`config.mk`:
```
export PLATFORM = ihp-sg13g2
export DESIGN_NAME = fifo_multi_lane
export DESIGN_NICKNAME = d
export VERILOG_FILES = /design/src/rtl/fifo_pkg.sv /design/src/rtl/prefix_count.sv /design/src/rtl/fifo_multi_lane.sv
export SDC_FILE = /design/constraint.sdc
export NUM_CORES = 1
export LEC_CHECK = 0
export BUFFER_PORTS_ARGS = -buffer_cell sg13g2_buf_2
export CAP_MARGIN = 20
export CORE_MARGIN = 20
export CORE_UTILIZATION = 60
export CTS_CLUSTER_DIAMETER = 200
export DETAILED_ROUTE_END_ITERATION = 8
export GPL_ROUTABILITY_DRIVEN = 0
export PLACE_DENSITY = 0.82
export RECOVER_POWER = 50
export SYNTH_ARGS = -nofsm -noshare
export SYNTH_HDL_FRONTEND = slang
export SYNTH_SLANG_ARGS = --single-unit
```
`constraint.sdc`:
```
create_clock -name clk_i -period 1.6 [get_ports clk_i]
set_input_delay 0.08 -clock clk_i [delete_from_list [all_inputs] [get_ports clk_i]]
set_output_delay 0.08 -clock clk_i [all_outputs]
set_load 0.02 [all_outputs]
```
`src/rtl/fifo_pkg.sv`:
```
// Shared helpers for the multi-lane FIFO: count sizing, leading-ones count
// and lane-index types.
package fifo_pkg;

  localparam int MaxLanes = 32;

  typedef logic [$clog2(MaxLanes)-1:0] lane_idx_t;

  // Occupancy counter width that can hold every value from 0 to depth.
  function automatic int count_width(input int depth);
    return $clog2(depth) + 1;
  endfunction

  // Length of the unbroken run of ones that starts at bit 0.
  // Only the lowest len bits are examined.
  function automatic int lead_ones_cnt(input logic [MaxLanes-1:0] vec, input int len);
    int  n;
    logic run;
    n   = 0;
    run = 1'b1;
    for (int i = 0; i < MaxLanes; i++) begin
      if (i < len && run) begin
        if (vec[i]) n++;
        else        run = 1'b0;
      end
    end
    return n;
  endfunction

endpackage

```
`src/rtl/prefix_count.sv`:
```
// Leading-ones counter: how many lanes, starting at lane 0, are accepted
// before the first lane that is not.
module prefix_count
  import fifo_pkg::*;
#(
  parameter int N    = 2,
  parameter int CntW = $clog2(N + 1)
) (
  input  logic [N-1:0]    vec,
  output logic [CntW-1:0] cnt
);

  if (N < 1 || N > MaxLanes) begin : g_bad_n
    $error("prefix_count: N must be in 1..%0d", MaxLanes);
  end

  // Zero-extend into the package helper's fixed width and truncate the result.
  always_comb begin
    cnt = CntW'(lead_ones_cnt(MaxLanes'(vec), N));
  end

endmodule

```
`src/rtl/fifo_multi_lane.sv`:
```
// Multi-lane first-word-fall-through FIFO: up to Lanes pushes and pops per
// cycle, strict ordering, synchronous flush, occupancy count and almost-full.
module fifo_multi_lane
  import fifo_pkg::*;
#(
  parameter int DepthLog2        = 3,
  parameter int Width            = 32,
  parameter int Lanes            = 2,
  parameter int AlmostFullThresh = 6
) (
  input  logic                   clk_i,
  input  logic                   rst_i,
  input  logic                   flush_i,
  input  logic [Lanes-1:0]       wr_valid_i,
  input  logic [Lanes*Width-1:0] wr_data_i,
  output logic [Lanes-1:0]       wr_ready_o,
  output logic [Lanes-1:0]       rd_valid_o,
  output logic [Lanes*Width-1:0] rd_data_o,
  input  logic [Lanes-1:0]       rd_ready_i,
  output logic [DepthLog2:0]     count_o,
  output logic                   almost_full_o
);

  localparam int Depth = 1 << DepthLog2;
  localparam int CntW  = count_width(Depth);
  localparam int PcW   = $clog2(Lanes + 1);

  if (DepthLog2 < 1) begin : g_bad_depth
    $error("fifo_multi_lane: DepthLog2 must be >= 1");
  end
  if (Lanes < 1 || Lanes > Depth) begin : g_bad_lanes
    $error("fifo_multi_lane: Lanes must be in 1..Depth");
  end
  if (AlmostFullThresh < 1 || AlmostFullThresh > Depth) begin : g_bad_thresh
    $error("fifo_multi_lane: AlmostFullThresh must be in 1..Depth");
  end
  if (CntW != DepthLog2 + 1) begin : g_bad_cntw
    $error("fifo_multi_lane: count width mismatch");
  end

  typedef logic [DepthLog2-1:0] ptr_t;

  ptr_t              rd_ptr_q;
  ptr_t              wr_ptr_q;
  logic [CntW-1:0]   count_q;
  logic [Width-1:0]  mem [Depth];

  logic [Lanes-1:0]  push_vec;
  logic [Lanes-1:0]  pop_vec;
  logic [PcW-1:0]    n_push;
  logic [PcW-1:0]    n_pop;

  // Handshake outputs depend only on the registered count, never on inputs.
  always_comb begin
    wr_ready_o = '0;
    rd_valid_o = '0;
    for (int k = 0; k < Lanes; k++) begin
      wr_ready_o[k] = (Depth - int'(count_q)) > k;
      rd_valid_o[k] = int'(count_q) > k;
    end
    almost_full_o = int'(count_q) >= AlmostFullThresh;
    count_o       = count_q;
  end

  // Fall-through read: lane k shows the entry k slots past the head, wrapping.
  always_comb begin
    rd_data_o = '0;
    for (int k = 0; k < Lanes; k++) begin
      rd_data_o[k*Width +: Width] = mem[rd_ptr_q + ptr_t'(k)];
    end
  end

  assign push_vec = wr_valid_i & wr_ready_o;
  assign pop_vec  = rd_valid_o & rd_ready_i;

  prefix_count #(.N(Lanes), .CntW(PcW)) u_push_cnt (
    .vec (push_vec),
    .cnt (n_push)
  );

  prefix_count #(.N(Lanes), .CntW(PcW)) u_pop_cnt (
    .vec (pop_vec),
    .cnt (n_pop)
  );

  // Pointer and occupancy update; flush wins over any push or pop that cycle.
  always_ff @(posedge clk_i or posedge rst_i) begin
    if (rst_i) begin
      rd_ptr_q <= '0;
      wr_ptr_q <= '0;
      count_q  <= '0;
    end else if (flush_i) begin
      rd_ptr_q <= '0;
      wr_ptr_q <= '0;
      count_q  <= '0;
    end else begin
      wr_ptr_q <= wr_ptr_q + ptr_t'(n_push);
      rd_ptr_q <= rd_ptr_q + ptr_t'(n_pop);
      count_q  <= count_q + CntW'(n_push) - CntW'(n_pop);
    end
  end

  // Storage writes for the accepted prefix of lanes; contents are not reset.
  always_ff @(posedge clk_i) begin
    if (!rst_i && !flush_i) begin
      for (int k = 0; k < Lanes; k++) begin
        if (k < int'(n_push)) begin
          mem[wr_ptr_q + ptr_t'(k)] <= wr_data_i[k*Width +: Width];
        end
      end
    end
  end

endmodule

```
==> impl_metrics.ini, run 1 <==
[job]
cap_violations = 0

[status]
outcome = complete, no violations

[finish]
multiInputGateArea_um2 = 13600
seqCellArea_um2 = 13000
nNetsFinal = 2171
insertedDiodeCount = 0
drive_above_1_share_pct = 15.4
fill_cells = 2029
final_cell_count_no_fill = 2105
flow.area_growth_from_synthesis_pct = 17.4

[route]
metal3_wirelength_um = 30200
drt-metal2-wl_um = 34600
detail_route.iter0.violations = 1274
drc = 0
antenna_violating_nets_left = 0
firstDrtPassIters = 5
routedWlPerCell_um = 33.6
detailroute.via_count = 14331
metal4RoutedLength_um = 5740
wl_um = 70800
drt-vias-per-instance = 6.81

[floorplanning]
initial_utilization_pct = 61.4
fp.dieW_um = 260
num_io_pins = 144
num_rows = 57
dieArea_um2 = 67700
die_h_um = 260
n_tap_cell = 0
coreArea_um2 = 47400

[placed_design]
pre_cts_slack_ps = -98.9
detailed_place_hpwl_um = 51700
port_buffers = 143
dp_cells = 2038

[timing]
clock-skew-final_ps = 9.06
final.setup.worst_slack_ps = 17.6
final.min_clock_period_ps = 1580
timing.final.max_slew_violations = 0
timing.final.crit_share_pct = 98.9
report.final.hold_viol_count = 0
fin_hold_ws_ps = 39.3
timing.setup.tns_ps = 0
worst_slew_pin_slew_ps = 315
slew_headroom_pct = 87.5
rsz0062_at_grt = yes
timing.final.setup_violations = 0
fanout_violations = 0
clock.fmax_mhz = 632

[synth]
synthesis.area_um2 = 29100
synthDistinctLibCells = 37
yosys_warn_count = 1
synth-seq-area-share_pct = 44.8
yosys_register_bits = 266
synth.top_cells.by_area = dfrbpq_1 (45%), nand2_1 (13%), mux2_1 (10%)
synthesis.instances = 1661
synth_area_per_cell_um2 = 17.5
synth-main-ff-cell = dfrbpq_1
synth_top_cell_by_area = dfrbpq_1
synth_top_area_share_pct = 44.8

[clocking]
clockBufferDepth = 3
clk_transition_reported_paths_ps = 30
clkLatencyLatePin_ps = 310
clkSinkCount = 266
numCtsBuffers = 43
cts.htree.levels = 3
cts_root_buffer = buf_8
tritoncts = built

[pwr]
post-layout-total-power_mw = 27.6
ir_worst_vdd_mv = 11.5
leakage_nw = 1080
power_density_nw_per_um2 = 810

[critical_path]
worstPathRequired_ps = 1780
critPathSlowestCell = or4_2
worst_setup_path_end_kind = register
worst_path_largest_cell_delay_ps = 330
path_cells = nand2b_2, or4_2, nor2_1, buf_2, buf_1, a22oi_1, nand2_1
criticalPathCategory = register to register
critical_path_arrival_ps = 1760
r2r-end = mem[3][0]
timing.reg2reg.worst_path_depth = 7
worst-r2r-setup-slack_ps = 20
crit_path_max_fanout = 8
critical_path.reg2reg.startpoint = count_o[3]
cp-start-kind = register

[worst_hold_path]
min_from = wr_data_i[1]
worst_hold_path.num_cells = 3
min_to = mem[6][1]
hp-class = input port to register

[global_routing]
number_of_antenna_violations_at_the_first_check_in_global_routing = 0
maximum_number_of_pins_on_one_net_before_global_route_repair = 9
via_count_of_the_first_global_routing_pass = 14007
grt_first_pass_wirelength_um = 106000
grt_remaining_overflow = 0
track_usage_pct = 13.2
[registers in the layout, indices dropped and copies added (netlist names)]
signal	flops
mem	256
count_o	4
rd_ptr_q	3
wr_ptr_q	3
[cells in the final DEF, fill, tap and decap left out, types with 12 or more instances in the layout]
cell type  netlist  final
a21oi_1         24     21
a22oi_1        268    268
buf_1           92    115
buf_16           3     41
buf_2           75    192
buf_4           22     27
buf_8           28     31
dfrbpq_1       266    263
mux2_1         164    162
mux4_1          62     62
nand2_1        522    521
nor2_1          43     37
nor2b_1         13     12
o21ai_1         19     19
tiehi            1    256
[through the flow]
| step | cell area [um^2] | utilization (%) |
|---|---|---|
| final | 34100 | 72.0 |
| after global routing | 34100 | 72.0 |
| after global placement | 31500 | 66.5 |
| after floorplan | 30900 | - |
| after detailed placement | 31500 | 66.5 |
| after CTS | 33800 | 71.4 |
[worst max-delay path: cells and delay by family, from the launching register on]
kind | cells | cell delay (ps)
and+or+nand+nor | 4 | 680
buffers and inverters | 2 | 430
DFF | 1 | 210
AOI/OAI and AO/OA | 1 | 140
[what timing repair did]
item                                    CTS  global route
setup buffers                             5            10
pin swaps                                 1             4
gates resized for setup                  35            68
endpoints found under the setup margin  150           212
endpoints found under the hold margin     3             0
hold buffers                              3             0
[where the power goes]
group          switching [mW]  internal [mW]
registers               0.930           11.7
logic                    4.32           4.48
clock network            2.08           4.12
total                    7.33           20.3
[cells in the mapped netlist, types with 7 or more instances]
library cell	count
nor2_1	43
mux2_1	164
dfrbpq_1	266
a22oi_1	268
a21oi_1	24
nor3_2	8
xnor2_1	8
buf_4	22
buf_1	92
nor2b_1	13
buf_2	75
nand2_1	522
mux4_1	62
o21ai_1	19
buf_8	28
inv_1	7
[area by class of cell]
type	instances	share of cell area, %
clock buffer	50	6.07
inverter	9	0.181
multi-input combinational	1165	39.7
sequential	266	38.2
tie	256	5.44
timing repair buffer	359	10.4
[per-layer routing]
layer / track usage, % / share of wire, %
Metal5: 0.142 / 0.29
Metal4: 0.681 / 8.1
Metal3: 20.0 / 43
Metal2: 33.6 / 49
[cell families after synthesis]
group | share of synthesized area (%)
AND/OR/NAND/NOR | 16.0
flip-flops | 44.8
XOR/XNOR | 0.549
AO/OA/AOI/OAI | 11.6
multiplexers | 18.4
buffers and inverters | 8.67
other | 0.0250
[how the worst max path moves through the flow]
stage | slack [ps] | start | endpoint | depth (start not counted)
CTS | 0.6 | rd_ptr_q[1] | rd_data_o[63] | 6
detailed placement | -100 | count_o[1] | mem[3][31] | 8
finish | 20 | count_o[3] | mem[3][0] | 7
global placement | -20 | count_o[1] | mem[3][6] | 8
global route | -40 | count_o[3] | mem[3][0] | 7
floorplan | 280 | count_o[3] | mem[1][10] | 11
No activity file was read; power rests on OpenSTA's default activity.
==> inputs of run 2 (changes only) <==
--- a/config.mk
+++ b/config.mk
@@ -8,7 +8,7 @@
 export BUFFER_PORTS_ARGS = -buffer_cell sg13g2_buf_2
 export CAP_MARGIN = 20
 export CORE_MARGIN = 20
-export CORE_UTILIZATION = 60
+export CORE_UTILIZATION = 55
 export CTS_CLUSTER_DIAMETER = 200
 export DETAILED_ROUTE_END_ITERATION = 8
 export GPL_ROUTABILITY_DRIVEN = 0
==> constraint.sdc (replaced) <==
create_clock -name clk_i -period 1.92 [get_ports clk_i]
set_input_delay 0.096 -clock clk_i [delete_from_list [all_inputs] [get_ports clk_i]]
set_output_delay 0.096 -clock clk_i [all_outputs]
set_load 0.02 [all_outputs]
==> impl_metrics.ini, run 2 (synthesized netlist as in run 1, its figures left out) <==
[timing]
fanout_violations = 0
slew_headroom_pct = 75.9
clock-skew-final_ps = 5.83
timing.final.max_slew_violations = 0
final.setup.worst_slack_ps = 85.2
final.min_clock_period_ps = 1830
timing.final.crit_share_pct = 95.6
worst_slew_pin_slew_ps = 604
report.final.hold_viol_count = 0
timing.final.setup_violations = 0
clock.fmax_mhz = 545

[finish]
finish.utilization_pct = 64.1
mostFrequentLayoutCell = nand2_1
flow.area_growth_from_synthesis_pct = 14.7
largest_register = mem
insertedDiodeCount = 0
fill_cells = 2503
nNetsFinal = 2148
drive_above_1_share_pct = 11.2
layout_common_cells = nand2_1 (521), a22oi_1 (268), dfrbpq_1 (265), tiehi (256), buf_1 (172)
max_reg_flops = 256

[floorplanning]
num_rows = 60
num_io_pins = 144
n_tap_cell = 0
dieArea_um2 = 72900
fp.dieW_um = 270
die_h_um = 270
initial_utilization_pct = 55.9
coreArea_um2 = 52000

[clocking]
clkLatencyLatePin_ps = 310
clockBufferDepth = 3
clk_transition_reported_paths_ps = 30
numCtsBuffers = 43
cts_root_buffer = buf_8
cts.htree.levels = 3
clkSinkCount = 266
tritoncts = built

[critical_path]
worstPathRequired_ps = 2100
path_cells = nand3_1, nand2_2, buf_1, nor3_2, nor2_1, buf_1, nand2_1, nand2_1
crit_buf_inv = 2
critical-path-top-delay-family = simple AND/OR/NAND/NOR gates
criticalPathCategory = register to register
cp-start-kind = register
worst_setup_path_end_kind = register
worst_path_largest_cell_delay_ps = 470
critical_path_arrival_ps = 2020
critPathSlowestCell = nor2_1
crit_path_max_fanout = 8

[route]
wl_um = 69200
routedWlPerCell_um = 33.2
drc = 0
detail_route.iter0.violations = 1138
antenna_violating_nets_left = 0
firstDrtPassIters = 5
drt-vias-per-instance = 6.67
detailroute.via_count = 13885

[status]
outcome = complete, no violations

[global_routing]
grt_first_pass_wirelength_um = 103000
track_usage_pct = 12.2
maximum_number_of_pins_on_one_net_before_global_route_repair = 9
number_of_antenna_violations_at_the_first_check_in_global_routing = 0
grt_remaining_overflow = 0
via_count_of_the_first_global_routing_pass = 13603

[pwr]
leakage_nw = 1380
sw_frac_of_total_pct = 26.7
post-layout-total-power_mw = 22.7
p_int_mw = 16.7
power_density_nw_per_um2 = 682
sequentialPowerShare_pct = 46.4
power_frac_clock_pct = 22.7
power.share.combinational_pct = 30.8
net_switching_power_mw = 6.08
ir_worst_vdd_mv = 7.93

[job]
cap_violations = 0

[placed_design]
detailed_place_hpwl_um = 52000
port_buffers = 143
pre_cts_slack_ps = 42.6

[worst_hold_path]
hp-class = input port to register
## run 2: cell count changes in the layout (fill, tap and decap cells not counted), sizes merged
| cell | previous run | this run |
|---|---|---|
| buf | 406 | 385 |
| dlygate4sd3 | 3 | 1 |
## run 2: worst paths after layout
kind | to | startpoint | slack, ps | cells after the start
min in group asynchronous | wr_ptr_q[2] | rst_i | 110 | 2
min reg2reg | mem[3][23] | mem[3][23] | 290 | 2
max | mem[2][2] | count_o[1] | 90 | 8
max in group asynchronous | count_o[0] | rst_i | 1520 | 3
min | mem[5][4] | wr_data_i[4] | 50 | 3
max reg2reg | mem[2][2] | count_o[1] | 90 | 8
## run 2: final cells by class
type	count	area [um^2]	share of cell area [%]
inverter	9	56.2	0.169
tie	256	1860	5.57
sequential	266	13000	39.1
clock buffer	50	2070	6.21
timing repair buffer	336	2810	8.42
multi-input combinational	1165	13500	40.5
## run 2: worst reg2reg max path, stage delays in order, from the launching register on
cell and delay [ps]:
dfrbpq_1 190, nand3_1 150, nand2_2 120, buf_1 200, nor3_2 90, nor2_1 470, buf_1 340, nand2_1 110
nand2_1 50
## run 2: per-stage QoR
step                      hold slack, ps  cell area [um^2]  std cells  TNS (ps)
after floorplan                      264             30900       1916         0
after global placement               274             31200       2026         0
after detailed placement             273             31200       2026         0
after CTS                           17.3             33300       2077         0
after global routing                24.5             33300       2082     -60.9
final                               48.8             33300       2082         0
## run 2: layer usage
metal / GRT usage, % / up-vias / routed length, um
Metal5: 0 / - / 126
Metal4: 0.545 / 13 / 4590
Metal3: 18.8 / 665 / 29800
Metal2: 30.6 / 6518 / 34700
Metal1: - / 6689 / -
## run 2: repair_timing
action | in CTS | in global routing
hold endpoints to repair | 4 | 0
hold buffers | 1 | 0
pin swaps | 0 | 3
setup endpoints to repair | 18 | 84
setup buffers | 0 | 5
resized for setup | 3 | 8
## run 2: power by group through the flow
stage | logic (mW) | clock network, mW | registers (mW)
finish | 7.01 | 5.17 | 10.6
detailed placement | 6.95 | 0 | 10.6
global route | 7.51 | 5.35 | 10.7
CTS | 7.02 | 5.15 | 10.5
global placement | 6.75 | 0 | 10.5
floorplan | 5.09 | 0 | 10.3
==> inputs of run 3 (changes only) <==
==> constraint.sdc (replaced) <==
create_clock -name clk_i -period 2.4 [get_ports clk_i]
set_input_delay 0.12 -clock clk_i [delete_from_list [all_inputs] [get_ports clk_i]]
set_output_delay 0.12 -clock clk_i [all_outputs]
set_load 0.02 [all_outputs]
==> impl_metrics.ini, run 3 (synthesized netlist as in run 1, its figures left out) <==
[timing]
report.final.hold_viol_count = 0
final.min_clock_period_ps = 2180
timing.final.crit_share_pct = 90.7
timing.setup.tns_ps = 0
worst_slew_pin_slew_ps = 644
clock.fmax_mhz = 459
timing.final.setup_violations = 0
clock-skew-final_ps = 9.23
rsz0062_at_grt = no
timing.final.max_slew_violations = 0
fanout_violations = 0
slew_headroom_pct = 74.3

[finish]
nNetsFinal = 2129
insertedDiodeCount = 0
layout_common_cells = nand2_1 (522), a22oi_1 (268), dfrbpq_1 (266), tiehi (256), buf_1 (177)
finish.utilization_pct = 63.5
flow.area_growth_from_synthesis_pct = 13.6
drive_above_1_share_pct = 9.50
largest_register = mem
max_reg_flops = 256
mostFrequentLayoutCell = nand2_1
design_area_um2 = 33000

[route]
drt-vias-per-instance = 6.69
wl_um = 69500
metal4RoutedLength_um = 4920
drt-metal2-wl_um = 34200
antenna_violating_nets_left = 0
firstDrtPassIters = 6
detailroute.via_count = 13807
drc = 0
metal3_wirelength_um = 30200
detail_route.iter0.violations = 1014
routedWlPerCell_um = 33.7

[clocking]
cts_post_setup_buffers_inserted = 0
cts.htree.levels = 3
post_cts_hold_buffer_count = 0
clkSinkCount = 266
tritoncts = built
clk_transition_reported_paths_ps = 20
clkLatencyLatePin_ps = 310
clockBufferDepth = 3
cts_root_buffer = buf_8
numCtsBuffers = 43
postCtsResizedCells = 0

[global_routing]
number_of_antenna_violations_at_the_first_check_in_global_routing = 0
maximum_number_of_pins_on_one_net_before_global_route_repair = 9
grt_first_pass_wirelength_um = 104000
grt_remaining_overflow = 0
via_count_of_the_first_global_routing_pass = 13839
track_usage_pct = 12.3

[critical_path]
crit_path_max_fanout = 8
cp-start-kind = register
criticalPathCategory = register to output port
worst_setup_path_end_kind = output port
critical_path_arrival_ps = 2060
worstPathRequired_ps = 2280

[pwr]
sequentialPowerShare_pct = 46.5
power_density_nw_per_um2 = 549
power.share.combinational_pct = 30.6
p_int_mw = 13.3
sw_frac_of_total_pct = 26.8
leakage_nw = 1390
ir_worst_vdd_mv = 15.2
net_switching_power_mw = 4.86
power_frac_clock_pct = 22.9

[floorplanning]
num_io_pins = 144
dieArea_um2 = 72900
n_tap_cell = 0
num_rows = 60
fp.dieW_um = 270
coreArea_um2 = 52000
initial_utilization_pct = 55.9
die_h_um = 270

[placed_design]
detailed_place_hpwl_um = 51500
port_buffers = 143
dpl_cell_area_um2 = 31100

[status]
outcome = complete, no violations

[job]
cap_violations = 0

[worst_hold_path]
hp-class = input port to register
-- run 3: path summary, 6_finish.rpt --
check | to | cells after the start | slack [ps] | startpoint
max | rd_data_o[35] | 7 | 220 | rd_ptr_q[0]
min | mem[6][4] | 3 | 70 | wr_data_i[4]
max reg2reg | mem[6][13] | 8 | 230 | count_o[3]
min reg2reg | mem[3][8] | 2 | 280 | mem[3][8]
max in group asynchronous | count_o[2] | 3 | 2010 | rst_i
min in group asynchronous | rd_ptr_q[2] | 2 | 90 | rst_i
-- run 3: metrics by stage --
stage | total power [mW] | cells | worst slack (ps) | hold slack [ps]
after floorplan | 12.3 | 1916 | 1080 | 264
after global placement | 13.8 | 2013 | 576 | 274
after detailed placement | 14.0 | 2013 | 524 | 279
after CTS | 18.1 | 2063 | 236 | 42.4
after global routing | 18.8 | 2063 | 76.1 | 45.3
final | 18.1 | 2063 | 223 | 72.2
-- run 3: metal layers --
metal	share of wire (%)	vias up	global-route usage (%)
Metal1	-	6635	-
Metal2	49	6458	30.7
Metal3	43	696	19.0
Metal4	7.1	18	0.563
Metal5	0.25	-	0
-- run 3: layout make-up --
type | instances | area, um^2
repair buffers | 317 | 2570
clock buffers | 50 | 2070
flip-flops and latches | 266 | 13000
multi-input cells | 1165 | 13400
inverters | 9 | 56.2
fillers | 2555 | 19000
tie cells | 256 | 1860
-- run 3: power by group through the flow --
| stage | Clock (mW) | Combinational, mW | Sequential, mW |
|---|---|---|---|
| global route | 4.29 | 5.97 | 8.53 |
| CTS | 4.14 | 5.58 | 8.43 |
| detailed placement | 0 | 5.54 | 8.47 |
| floorplan | 0 | 4.07 | 8.22 |
| finish | 4.15 | 5.55 | 8.44 |
| global placement | 0 | 5.38 | 8.41 |
-- run 3: critical path, cell delays in order (launching register included) --
cell and delay [ps]:
dfrbpq_1 260, buf_1 220, nand2_1 100, xnor2_1 170, buf_1 290, buf_1 300
mux4_1 300, buf_2 110
